--- config.mk ---
export PLATFORM = asap7
export DESIGN_NAME = video_layer_mux_flat
export DESIGN_NICKNAME = d
export VERILOG_FILES = /design/src/rtl/video_pkg.sv /design/src/rtl/video_layer_mux_if.sv /design/src/rtl/alpha_blend_channel.sv /design/src/rtl/video_layer_mux.sv /design/src/flat_wrapper.sv
export SDC_FILE = /design/constraint.sdc
export NUM_CORES = 1
export LEC_CHECK = 0
export ABC_AREA = 1
export BUFFER_PORTS_ARGS = -buffer_cell BUFx2_ASAP7_75t_R
export CAP_MARGIN = 20
export CORE_ASPECT_RATIO = 0.75
export CORE_UTILIZATION = 45
export CORNER = TC
export CTS_CLUSTER_SIZE = 20
export DETAILED_ROUTE_END_ITERATION = 8
export PLACE_DENSITY = 0.66
export SYNTH_ARGS = -nofsm -noshare
export SYNTH_HDL_FRONTEND = slang
export SYNTH_SLANG_ARGS = --single-unit
--- constraint.sdc ---
# times in ps, capacitances in fF
create_clock -name clk_in -period 710 [get_ports clk_in]
set_input_delay 71 -clock clk_in [delete_from_list [all_inputs] [get_ports clk_in]]
set_output_delay 71 -clock clk_in [all_outputs]
set_load 1 [all_outputs]
--- src/rtl/video_pkg.sv ---
// Shared types and helpers for the video layer compositor.
package video_pkg;

    typedef enum logic [1:0] {
        MODE_PRIORITY = 2'd0,
        MODE_SELECT   = 2'd1,
        MODE_BLEND    = 2'd2,
        MODE_RSVD     = 2'd3
    } mode_e;

    localparam int          MAX_LAYERS       = 8;
    localparam logic [23:0] BG_COLOR_DEFAULT = 24'h000000;
    localparam logic [3:0]  PRIO_NONE        = 4'd8;

    // Lowest set index wins; PRIO_NONE when no bit is set.
    function automatic logic [3:0] prio_index(input logic [MAX_LAYERS-1:0] valid);
        prio_index = PRIO_NONE;
        for (int i = MAX_LAYERS - 1; i >= 0; i--) begin
            if (valid[i]) prio_index = 4'(i);
        end
    endfunction

endpackage

--- src/rtl/video_layer_mux_if.sv ---
// Pixel/timing bundle between layer generators, compositor and encoder.
interface video_layer_mux_if #(
    parameter int NUM_LAYERS = 4,
    parameter int CH_W       = 8
);
    localparam int PIX_W = 3 * CH_W;
    localparam int SEL_W = (NUM_LAYERS > 1) ? $clog2(NUM_LAYERS) : 1;

    logic [NUM_LAYERS*PIX_W-1:0] layer_pixel_in;
    logic [NUM_LAYERS-1:0]       layer_valid_in;
    logic                        active_in;
    logic                        hsync_in;
    logic                        vsync_in;
    logic [1:0]                  mode_in;
    logic [SEL_W-1:0]            sel_in;
    logic [7:0]                  alpha_in;
    logic [PIX_W-1:0]            pixel_out;
    logic                        active_out;
    logic                        hsync_out;
    logic                        vsync_out;
    logic [1:0]                  mode_cur_out;

    modport master (
        output layer_pixel_in, layer_valid_in, active_in, hsync_in, vsync_in,
               mode_in, sel_in, alpha_in,
        input  pixel_out, active_out, hsync_out, vsync_out, mode_cur_out
    );

    modport slave (
        input  layer_pixel_in, layer_valid_in, active_in, hsync_in, vsync_in,
               mode_in, sel_in, alpha_in,
        output pixel_out, active_out, hsync_out, vsync_out, mode_cur_out
    );

endinterface

--- src/rtl/alpha_blend_channel.sv ---
// One colour channel of the blend datapath: registered products, then sum/shift/blank.
module alpha_blend_channel #(
    parameter int CH_W = 8
) (
    input  logic            clk,
    input  logic            rst_n,
    input  logic [8:0]      a_eff_p0,
    input  logic [CH_W-1:0] top_p0,
    input  logic [CH_W-1:0] base_p0,
    input  logic            vld_p1,
    output logic [CH_W-1:0] ch_p2
);
    localparam int          PROD_W = CH_W + 9;
    localparam logic [8:0]  A_FULL = 9'd256;

    logic [PROD_W-1:0] prod_top_p1;
    logic [PROD_W-1:0] prod_base_p1;
    logic [PROD_W-1:0] sum_p1;

    // Stage 2: weighted products
    always_ff @(posedge clk) begin
        prod_top_p1  <= PROD_W'(a_eff_p0) * PROD_W'(top_p0);
        prod_base_p1 <= PROD_W'(A_FULL - a_eff_p0) * PROD_W'(base_p0);
    end

    assign sum_p1 = prod_top_p1 + prod_base_p1;

    // Stage 3: sum, truncate, blank outside the active region
    always_ff @(posedge clk or negedge rst_n) begin
        if (!rst_n) begin
            ch_p2 <= '0;
        end else begin
            ch_p2 <= vld_p1 ? CH_W'(sum_p1 >> 8) : '0;
        end
    end

endmodule

--- src/rtl/video_layer_mux.sv ---
// Pipelined layer compositor: priority / fixed select / alpha blend, 3-cycle latency.
module video_layer_mux
    import video_pkg::*;
#(
    parameter int                NUM_LAYERS = 4,
    parameter int                CH_W       = 8,
    parameter logic [3*CH_W-1:0] BG_COLOR   = (3*CH_W)'(BG_COLOR_DEFAULT)
) (
    input logic              clk_in,
    input logic              rst_n_in,
    video_layer_mux_if.slave vif
);
    localparam int         PIX_W  = 3 * CH_W;
    localparam int         SEL_W  = (NUM_LAYERS > 1) ? $clog2(NUM_LAYERS) : 1;
    localparam logic [8:0] A_FULL = 9'd256;

    mode_e            mode_cur;
    logic [SEL_W-1:0] sel_cur;
    logic [7:0]       alpha_cur;
    logic             vs_prev;
    logic             vs_rise;

    // Config only moves on a vsync rising edge so a frame never mixes modes.
    assign vs_rise = vif.vsync_in & ~vs_prev;

    always_ff @(posedge clk_in or negedge rst_n_in) begin
        if (!rst_n_in) begin
            vs_prev   <= 1'b0;
            mode_cur  <= MODE_PRIORITY;
            sel_cur   <= '0;
            alpha_cur <= 8'd255;
        end else begin
            vs_prev <= vif.vsync_in;
            if (vs_rise) begin
                mode_cur  <= mode_e'(vif.mode_in);
                sel_cur   <= vif.sel_in;
                alpha_cur <= vif.alpha_in;
            end
        end
    end

    logic [PIX_W-1:0] layer_pix [NUM_LAYERS];

    for (genvar g = 0; g < NUM_LAYERS; g++) begin : g_unpack
        assign layer_pix[g] = vif.layer_pixel_in[g*PIX_W +: PIX_W];
    end

    logic [MAX_LAYERS-1:0] valid_ext;
    logic [3:0]            top_idx;
    logic [3:0]            base_idx;
    logic [PIX_W-1:0]      pri_pix;
    logic [PIX_W-1:0]      base_pix;
    logic [PIX_W-1:0]      sel_pix;
    logic [PIX_W-1:0]      top_s;
    logic [PIX_W-1:0]      base_s;
    logic [8:0]            a_eff_s;

    // Every mode is expressed as a blend so latency is identical:
    // non-blend modes use a_eff = 256 with top == base.
    always_comb begin
        valid_ext = MAX_LAYERS'(vif.layer_valid_in);
        top_idx   = prio_index(valid_ext);
        base_idx  = prio_index(valid_ext & ~MAX_LAYERS'(1));
        pri_pix   = BG_COLOR;
        base_pix  = BG_COLOR;
        sel_pix   = BG_COLOR;
        for (int i = 0; i < NUM_LAYERS; i++) begin
            if (top_idx == 4'(i))    pri_pix  = layer_pix[i];
            if (base_idx == 4'(i))   base_pix = layer_pix[i];
            if (sel_cur == SEL_W'(i)) sel_pix = layer_pix[i];
        end

        top_s   = pri_pix;
        base_s  = pri_pix;
        a_eff_s = A_FULL;
        case (mode_cur)
            MODE_SELECT: begin
                top_s  = sel_pix;
                base_s = sel_pix;
            end
            MODE_BLEND: begin
                top_s   = layer_pix[0];
                base_s  = base_pix;
                a_eff_s = vif.layer_valid_in[0] ? ({1'b0, alpha_cur} + 9'(alpha_cur[7])) : '0;
            end
            default: ;
        endcase
    end

    logic [PIX_W-1:0] top_p0;
    logic [PIX_W-1:0] base_p0;
    logic [8:0]       a_eff_p0;
    logic             vld_p0, vld_p1, vld_p2;
    logic             hs_p0, hs_p1, hs_p2;
    logic             vs_p0, vs_p1, vs_p2;

    // Stage 1: resolved top/base/weight
    always_ff @(posedge clk_in) begin
        top_p0   <= top_s;
        base_p0  <= base_s;
        a_eff_p0 <= a_eff_s;
    end

    always_ff @(posedge clk_in or negedge rst_n_in) begin
        if (!rst_n_in) begin
            {vld_p0, vld_p1, vld_p2} <= '0;
            {hs_p0, hs_p1, hs_p2}    <= '0;
            {vs_p0, vs_p1, vs_p2}    <= '0;
        end else begin
            {vld_p0, vld_p1, vld_p2} <= {vif.active_in, vld_p0, vld_p1};
            {hs_p0, hs_p1, hs_p2}    <= {vif.hsync_in, hs_p0, hs_p1};
            {vs_p0, vs_p1, vs_p2}    <= {vif.vsync_in, vs_p0, vs_p1};
        end
    end

    logic [PIX_W-1:0] pix_p2;

    for (genvar c = 0; c < 3; c++) begin : g_ch
        alpha_blend_channel #(
            .CH_W (CH_W)
        ) u_ch (
            .clk      (clk_in),
            .rst_n    (rst_n_in),
            .a_eff_p0 (a_eff_p0),
            .top_p0   (top_p0[c*CH_W +: CH_W]),
            .base_p0  (base_p0[c*CH_W +: CH_W]),
            .vld_p1   (vld_p1),
            .ch_p2    (pix_p2[c*CH_W +: CH_W])
        );
    end

    assign vif.pixel_out    = pix_p2;
    assign vif.active_out   = vld_p2;
    assign vif.hsync_out    = hs_p2;
    assign vif.vsync_out    = vs_p2;
    assign vif.mode_cur_out = mode_cur;

endmodule

--- src/flat_wrapper.sv ---
// flat-port wrapper written by rule: the top's interface ports become plain ports
module video_layer_mux_flat import video_pkg::*;
#(
    parameter int                NUM_LAYERS = 4,
    parameter int                CH_W       = 8,
    parameter logic [3*CH_W-1:0] BG_COLOR   = (3*CH_W)'(BG_COLOR_DEFAULT)
)
  (clk_in, rst_n_in, vif_layer_pixel_in, vif_layer_valid_in, vif_active_in, vif_hsync_in, vif_vsync_in, vif_mode_in, vif_sel_in, vif_alpha_in, vif_pixel_out, vif_active_out, vif_hsync_out, vif_vsync_out, vif_mode_cur_out);
  video_layer_mux_if #(.NUM_LAYERS(NUM_LAYERS), .CH_W(CH_W)) vif_i ();
  input logic clk_in;
  input logic rst_n_in;
  input wire logic [$bits(vif_i.layer_pixel_in)-1:0] vif_layer_pixel_in;
  input wire logic [$bits(vif_i.layer_valid_in)-1:0] vif_layer_valid_in;
  input wire logic [$bits(vif_i.active_in)-1:0] vif_active_in;
  input wire logic [$bits(vif_i.hsync_in)-1:0] vif_hsync_in;
  input wire logic [$bits(vif_i.vsync_in)-1:0] vif_vsync_in;
  input wire logic [$bits(vif_i.mode_in)-1:0] vif_mode_in;
  input wire logic [$bits(vif_i.sel_in)-1:0] vif_sel_in;
  input wire logic [$bits(vif_i.alpha_in)-1:0] vif_alpha_in;
  output wire logic [$bits(vif_i.pixel_out)-1:0] vif_pixel_out;
  output wire logic [$bits(vif_i.active_out)-1:0] vif_active_out;
  output wire logic [$bits(vif_i.hsync_out)-1:0] vif_hsync_out;
  output wire logic [$bits(vif_i.vsync_out)-1:0] vif_vsync_out;
  output wire logic [$bits(vif_i.mode_cur_out)-1:0] vif_mode_cur_out;
  assign vif_i.layer_pixel_in = vif_layer_pixel_in;
  assign vif_i.layer_valid_in = vif_layer_valid_in;
  assign vif_i.active_in = vif_active_in;
  assign vif_i.hsync_in = vif_hsync_in;
  assign vif_i.vsync_in = vif_vsync_in;
  assign vif_i.mode_in = vif_mode_in;
  assign vif_i.sel_in = vif_sel_in;
  assign vif_i.alpha_in = vif_alpha_in;
  assign vif_pixel_out = vif_i.pixel_out;
  assign vif_active_out = vif_i.active_out;
  assign vif_hsync_out = vif_i.hsync_out;
  assign vif_vsync_out = vif_i.vsync_out;
  assign vif_mode_cur_out = vif_i.mode_cur_out;
  video_layer_mux #(.NUM_LAYERS(NUM_LAYERS), .CH_W(CH_W), .BG_COLOR(BG_COLOR)) u_core (.clk_in(clk_in), .rst_n_in(rst_n_in), .vif(vif_i));
endmodule
==> implementation parameters, run 1 <==
Parameter                              Value

Worst setup path
  Number of cells on the worst reg-to-reg path ... 19
  Worst reg2reg startpoint ... u_core.a_eff_p0[0]
  Critical path launch point type ... flip-flop
  RR Endpoint ... u_core.g_ch[2].u_ch.prod_base_p1[14]
  Critical Path Fanout Max ... 8
  CP required ... 777 ps
  Sort of element at the end of the critical path ... flip-flop
  Arrival time at the worst endpoint ... 778 ps
  Slack of the worst reg-to-reg path ... -0.4 ps
  Kind of critical path ... reg2reg

STA
  Transition time of the tightest slew-check pin ... 243 ps
  Fmax ... 1410 MHz
  Final sum of negative setup slack ... -0.375 ps
  Final count of negative-setup-slack endpoints ... 1
  Worst max-slew margin expressed relative to the limit ... 0.242
  Unrepaired setup endpoints after global routing ... true
  Hold Fails Final Rpt ... 0
  Clock skew ... 8.83 ps
  Crit path time final ... 710 ps
  Final count of pins violating max slew ... 0
  Share of the clock period used by the worst path ... 1.00
  Final worst hold slack ... 11.3 ps
  Worst Slack Setup Final ... -0.375 ps

Floorplan
  Core Footprint ... 743 um^2
  Initial Utilization ... 0.456
  Die area ... 868 um^2
  Die Wd ... 33.7 um
  Count of standard-cell rows ... 87
  IO Pins ... 146
  Die height ... 25.8 um

Synthesis
  Top cells by area in the synthesized netlist ... FAx1_ASAP7_75t_R (17%), DFFHQNx1_ASAP7_75t_R (13%), NOR2x1_ASAP7_75t_R (12%), XOR2x2_ASAP7_75t_R (11%), INVx1_ASAP7_75t_R (7.9%)
  Adder-cell share of the synthesized area ... 0.174
  Combinational family with the most area after synthesis ... simple AND/OR/NAND/NOR gates
  Synthesized area per cell ... 0.116 um^2
  Syn. warnings ... 1
  Unique cell type count in the Yosys netlist ... 41
  Area share of and/or/nand/nor cells after synthesis ... 0.250
  Fraction of the yosys area taken by sequential cells ... 0.182
  Post-synthesis compound-gate area fraction ... 0.151
  Synth Cell Area ... 339 um^2
  Number of synthesized register bits ... 198
  Library cell with the largest summed area after synthesis ... FAx1_ASAP7_75t_R
  Synth Instances ... 2924
  Area fraction of the dominant cell type after synthesis ... 0.171
  Share of the synthesized netlist area taken by xor and xnor gates ... 0.136

Detailed routing
  DRT Pass-1 Iters ... 4
  Number of vias in the routed layout ... 24075
  Count of unresolved DRC violations after routing ... 0
  Iteration-0 DRC Markers ... 575
  Post-route antenna net violation count ... 0
  Detailed-route wire length ... 7650 um
  WL/cell ... 2.17 um
  Per-cell via count in the routed design ... 6.84

Global routing
  First-pass GRT wire length ... 11900 um
  Via count of the first global-routing pass ... 22198
  Total congestion overflow ... 0
  GRT Total Usage ... 0.107
  Maximum number of pins on one net before global-route repair ... 46

Cells and area
  Number of standard cells in the layout, taps in and fillers out ... 3522
  Fillers ... 3720
  Commonest non-fill, non-tap cell in the layout ... INVx1_ASAP7_75t_R
  Number of nets in the layout ... 3692
  Area added between synthesis and finish ... 13.3%
  Most frequent cells in the layout ... INVx1_ASAP7_75t_R (604), NOR2x1_ASAP7_75t_R (452), FAx1_ASAP7_75t_R (284)
  Finished Cell Area ... 384 um^2
  Diodes inserted ... 0
  Share of layout cells above drive strength 1 ... 0.336

Placement
  Detailed placement HPWL ... 6640 um
  Port Buf Inserts ... 145
  Cell Count Post-Placement ... 3395
  Final estimated routing congestion in global placement ... 0.612
  Placed cell areas ... 366 um^2

Clock tree
  Clock sinks ... 198
  Count of H-tree levels built during CTS ... 4
  CTS tree ... done
  Root buffer cell ... BUFx8_ASAP7_75t_R
  Latest clock arrival within the worst-skew pair ... 88 ps
  Clock-pin slew of the registers on the worst-case setup and hold paths ... 15 ps
  CTS max path bufs ... 2
  TritonCTS buffer count ... 17

Min path
  Hold path startpoint ... vif_layer_pixel_in[0]
  Worst hold endpoint ... u_core.top_p0[0]
  Tightest Hold Check Type ... in2reg
  Cell depth of the worst min-delay path ... 2

Power and ir drop
  LEAKAGE ... 325 nW
  Pwr Total ... 4.05 mW
  Worst IR Drop VDD ... 0.00573 V
  Pwr/cell area ... 10500 mW/mm^2

Outcome
  Run status ... finished, violations left
  Violations in the final reports ... setup timing

Flow run
  Max-cap violations ... 0
==> where the power goes <==
| part | switching (mW) | internal (mW) |
|---|---|---|
| Combinational | 1.51 | 1.56 |
| Clock | 0.152 | 0.176 |
| Sequential | 0.110 | 0.542 |
| Total | 1.77 | 2.28 |
==> kinds of logic (layout without fill, tap and decap cells) <==
group | Yosys count | count (layout)
fa+ha+maj | 292 | 292
compound gates | 472 | 472
buf+inv | 733 | 1068
simple gates | 940 | 940
other cells | 1 | 45
xor+xnor | 288 | 289
flops | 198 | 198
==> critical path: stages (launching register included) <==
cell,delay [ps]
DFFHQNx2_ASAP7_75t_R,67
NAND2x2_ASAP7_75t_R,22
NOR2x2_ASAP7_75t_R,26
NAND2x2_ASAP7_75t_R,21
XOR2x2_ASAP7_75t_R,43
BUFx3_ASAP7_75t_R,30
NAND2x1_ASAP7_75t_R,14
FAx1_ASAP7_75t_R,71
FAx1_ASAP7_75t_R,57
INVx1_ASAP7_75t_R,19
FAx1_ASAP7_75t_R,42
INVx1_ASAP7_75t_R,19
FAx1_ASAP7_75t_R,59
INVx1_ASAP7_75t_R,26
FAx1_ASAP7_75t_R,26
OA211x2_ASAP7_75t_R,37
AO21x1_ASAP7_75t_R,25
OR3x1_ASAP7_75t_R,33
AO21x1_ASAP7_75t_R,25
XNOR2x2_ASAP7_75t_R,28
==> worst max-delay path by stage <==
stage | from | endpoint | cells after the start
6_report | u_core.a_eff_p0[0] | u_core.g_ch[2].u_ch.prod_base_p1[14] | 19
5_1_grt | u_core.a_eff_p0[0] | u_core.g_ch[2].u_ch.prod_base_p1[14] | 19
4_1_cts | u_core.a_eff_p0[0] | u_core.g_ch[2].u_ch.prod_base_p1[15] | 21
3_5_place_dp | u_core.a_eff_p0[0] | u_core.g_ch[0].u_ch.prod_base_p1[15] | 25
3_3_place_gp | u_core.a_eff_p0[0] | u_core.g_ch[0].u_ch.prod_base_p1[15] | 25
2_1_floorplan | u_core.a_eff_p0[0] | u_core.g_ch[0].u_ch.prod_base_p1[15] | 26
==> timing repair <==
action / CTS / global route
endpoints found under the setup margin: 8 / 23
setup buffers: 15 / 60
pin swaps: 20 / 103
hold buffers: 18 / 0
cloned: 0 / 2
resized for setup: 2 / 52
endpoints found under the hold margin: 15 / 0
==> per-layer routing <==
metal / GRT usage / up-vias / wire length [um]
M2: 0.276 / 13382 / 3020
M7: 0 / - / 0
M3: 0.195 / 1692 / 3440
M1: - / 8903 / -
M4: 0.0414 / 96 / 1100
M5: 0.0144 / 2 / 91
M6: 0 / 0 / 2
==> sequential cells by signal (all words and copies together) (netlist names), 2 cells and up <==
register and flops:
u_core.sel_cur 2, u_core.a_eff_p0 9, u_core.g_ch.u_ch.ch_p2 24, u_core.top_p0 24
u_core.base_p0 24, u_core.g_ch.u_ch.prod_base_p1 48, u_core.g_ch.u_ch.prod_top_p1 48, u_core.alpha_cur 8
u_core.vif.mode_cur_out 2
==> cell usage after synthesis (all sizes together) <==
cell type,n
OR4,2
OA22,2
AO32,24
AO21,166
AOI22,3
AO22,42
AND2,225
AOI21,63
TIEHI,1
NOR2,469
XNOR2,52
AND3,31
DFFHQN,153
OAI21,69
OAI22,5
OA211,12
MAJ,8
AND4,1
DFFASRHQN,45
NOR3,7
AOI221,3
OA21,58
FA,284
AO221,23
XOR2,236
BUF,117
NAND3,19
OR2,19
INV,616
NAND2,144
AOI211,2
OR3,23
==> area by class of cell <==
class,count,area (um^2),share of cell area
Clock buffer,18,5.38,0.0140
Inverter,616,27.2,0.0707
Sequential cell,198,61.7,0.161
Tie cell,45,1.97,0.00512
Timing Repair Buffer,420,36.2,0.0944
Multi-Input combinational cell,1993,243,0.632
Clock inverter,14,2.45,0.00638
Tap cell,218,6.36,0.0165
==> per-stage QoR <==
stage,util,setup slack (ps)
after floorplan,-,-8.89
after global placement,0.492,-21.8
after detailed placement,0.492,-23.7
after CTS,0.506,-2.46
after global routing,0.517,-27.4
final,0.517,-0.375
Note: power is estimated with default switching activity, not from simulation.
==> run 2, diff against run 1 <==
--- a/config.mk
+++ b/config.mk
@@ -8,12 +8,14 @@
 export ABC_AREA = 1
 export BUFFER_PORTS_ARGS = -buffer_cell BUFx2_ASAP7_75t_R
 export CAP_MARGIN = 20
+export CELL_PAD_IN_SITES_DETAIL_PLACEMENT = 1
+export CELL_PAD_IN_SITES_GLOBAL_PLACEMENT = 1
 export CORE_ASPECT_RATIO = 0.75
 export CORE_UTILIZATION = 45
 export CORNER = TC
 export CTS_CLUSTER_SIZE = 20
 export DETAILED_ROUTE_END_ITERATION = 8
-export PLACE_DENSITY = 0.66
+export PLACE_DENSITY_LB_ADDON = 0.1
 export SYNTH_ARGS = -nofsm -noshare
 export SYNTH_HDL_FRONTEND = slang
 export SYNTH_SLANG_ARGS = --single-unit
==> implementation parameters, run 2 (synthesis results as in run 1) <==
Parameter                              Value

Worst setup path
  Slack of the worst reg-to-reg path ... -13 ps (-13 ps)
  Delay contributed by the slowest stage of the critical path ... 64 ps (-7 ps)
  Number of cells on the worst reg-to-reg path ... 25 (+6)
  Kind of critical path ... reg2reg
  Critical Path Fanout Max ... 5 (-3)
  CP required ... 778 ps (about the same)
  Dominant cell type by count on the critical path ... INVx1_ASAP7_75t_R
  Sort of element at the end of the critical path ... flip-flop
  Critical Path Slowest Stage Cell ... DFFHQNx1_ASAP7_75t_R
  Arrival time at the worst endpoint ... 791 ps (+14 ps)
  Critical path launch point type ... flip-flop
  Worst reg2reg startpoint ... u_core.a_eff_p0[1]
  RR Endpoint ... u_core.g_ch[0].u_ch.prod_base_p1[15]

Power and ir drop
  Worst IR Drop VDD ... 0.00420 V (-27%)
  Pwr/cell area ... 10800 mW/mm^2 (+2.1%)
  LEAKAGE ... 331 nW (+1.9%)

Cells and area
  Area added between synthesis and finish ... 14.3%
  Number of nets in the layout ... 3711 (+0.51%)
  Registers with the most flip-flops ... u_core.g_ch.u_ch.prod_base_p1 (48), u_core.g_ch.u_ch.prod_top_p1 (48)
  Most frequent cells in the layout ... INVx1_ASAP7_75t_R (605), NOR2x1_ASAP7_75t_R (450), FAx1_ASAP7_75t_R (284)
  Diodes inserted ... 0 (unchanged)
  Commonest non-fill, non-tap cell in the layout ... INVx1_ASAP7_75t_R
  Share of layout cells above drive strength 1 ... 0.339 (+0.00380)

Placement
  Detailed placement HPWL ... 7040 um (+6.0%)
  Final estimated routing congestion in global placement ... 0.623 (+1.8%)
  Port Buf Inserts ... 145 (unchanged)
  Post-Place Setup Slack ... -65.0 ps (-41.3 ps)

Detailed routing
  DRT Pass-1 Iters ... 4 (unchanged)
  Per-cell via count in the routed design ... 6.73 (-1.6%)
  Detailed-route wire length ... 8190 um (+7.1%)
  Iteration-0 DRC Markers ... 465 (-19%)
  Post-route antenna net violation count ... 0 (unchanged)
  Count of unresolved DRC violations after routing ... 0 (unchanged)
  Number of vias in the routed layout ... 23817 (-1.1%)
  WL/cell ... 2.31 um (+6.5%)

STA
  Final count of negative-setup-slack endpoints ... 6 (+5)
  Crit path time final ... 723 ps (+12.6 ps)
  Fmax ... 1380 MHz (-1.7%)
  Clock skew ... 13.5 ps (+4.71 ps)
  Worst max-slew margin expressed relative to the limit ... 0.235 (-0.00706)
  Unrepaired setup endpoints after global routing ... true
  Hold Fails Final Rpt ... 0 (unchanged)
  Share of the clock period used by the worst path ... 1.02 (+0.0177)
  Transition time of the tightest slew-check pin ... 245 ps (+2.26 ps)
  Worst Slack Setup Final ... -13.0 ps (-12.6 ps)
  Final count of pins violating max slew ... 0 (unchanged)
  Final worst hold slack ... 5.93 ps (-5.42 ps)

Floorplan
  Die area ... 868 um^2 (unchanged)
  Die height ... 25.8 um (unchanged)
  Die Wd ... 33.7 um (unchanged)
  IO Pins ... 146 (unchanged)
  Initial Utilization ... 0.456 (unchanged)
  Count of standard-cell rows ... 87 (unchanged)
  Core Footprint ... 743 um^2 (unchanged)

Clock tree
  Count of H-tree levels built during CTS ... 4 (unchanged)
  CTS tree ... done
  Clock-pin slew of the registers on the worst-case setup and hold paths ... 16 ps (about the same)
  Clock sinks ... 198 (unchanged)
  TritonCTS buffer count ... 17 (unchanged)
  CTS max path bufs ... 2 (unchanged)
  Root buffer cell ... BUFx8_ASAP7_75t_R
  Latest clock arrival within the worst-skew pair ... 99 ps (+11 ps)

Flow run
  Max-cap violations ... 0 (unchanged)

Global routing
  GRT Total Usage ... 0.115 (+0.00832)
  Via count of the first global-routing pass ... 23774 (+7.1%)
  First-pass GRT wire length ... 12800 um (+7.7%)
  Total congestion overflow ... 0 (unchanged)
  Maximum number of pins on one net before global-route repair ... 31 (-33%)

Outcome
  Violations in the final reports ... setup timing
  Run status ... finished, violations left

Min path
  Tightest Hold Check Type ... in2async
[run 2: cell count changes in the layout (fill, tap and decap cells not counted), sizes merged]
cell / change
XOR2: -1
CKINVDC: +1
INV: -4
BUF: +23
[run 2: timing repair]
item | in CTS | in global routing
gates resized for setup | 36 | 45
pin swaps | 49 | 94
hold buffers | 19 | 0
endpoints found under the setup margin | 27 | 23
setup buffers | 31 | 35
gates cloned | 1 | 0
hold endpoints to repair | 39 | 0
[run 2: how the worst max path moves through the flow]
stage,startpoint,end,cells after the start
global placement,u_core.a_eff_p0[3],u_core.g_ch[0].u_ch.prod_base_p1[15],22
finish,u_core.a_eff_p0[1],u_core.g_ch[0].u_ch.prod_base_p1[15],25
floorplan,u_core.a_eff_p0[0],u_core.g_ch[0].u_ch.prod_base_p1[15],26
detailed placement,u_core.a_eff_p0[3],u_core.g_ch[2].u_ch.prod_base_p1[14],19
CTS,u_core.a_eff_p0[1],u_core.g_ch[2].u_ch.prod_base_p1[14],21
global route,u_core.a_eff_p0[1],u_core.g_ch[1].u_ch.prod_base_p1[13],23
[run 2: cell type report]
class / instances / area [um^2]
Clock buffer: 21 / 6.42
Clock inverter: 11 / 2.38
Fill cell: 5406 / 356
Inverter: 616 / 27.2
Multi-Input combinational cell: 1992 / 243
Sequential cell: 198 / 61.7
Tap cell: 218 / 6.36
Tie cell: 45 / 1.97
Timing Repair Buffer: 440 / 38.5
[run 2: stage by stage]
stage	area (um^2)	power [mW]	utilization	TNS (ps)	instances
5_1_grt	388	4.34	0.521	-339	3541
4_1_cts	383	4.08	0.515	-0.707	3508
2_1_floorplan	341	3.03	-	-22.9	2968
3_3_place_gp	368	3.59	0.496	-407	3426
6_report	388	4.17	0.521	-40.1	3541
3_5_place_dp	368	3.64	0.496	-777	3426
[run 2: worst max-delay path: cells and delay by family, from the launching register on]
kind,cells,cell delay (ps)
flip-flops,1,64
buffers and inverters,7,139
adder cells (fa/ha/maj),3,152
AND/OR/NAND/NOR,6,105
XOR/XNOR,4,132
AO/OA/AOI/OAI,5,103
[run 2: per-layer routing]
layer  routed length (um)  track usage
M3                   4010        0.233
M5                     84       0.0141
M6                      0            0
M2                   3420        0.283
M7                      0            0
M4                    679       0.0314
[run 2: power by group]
group	total, mW	internal [mW]	switching [mW]
clock network	0.363	0.207	0.156
registers	0.655	0.541	0.114
logic	3.15	1.60	1.55
total	4.17	2.35	1.82
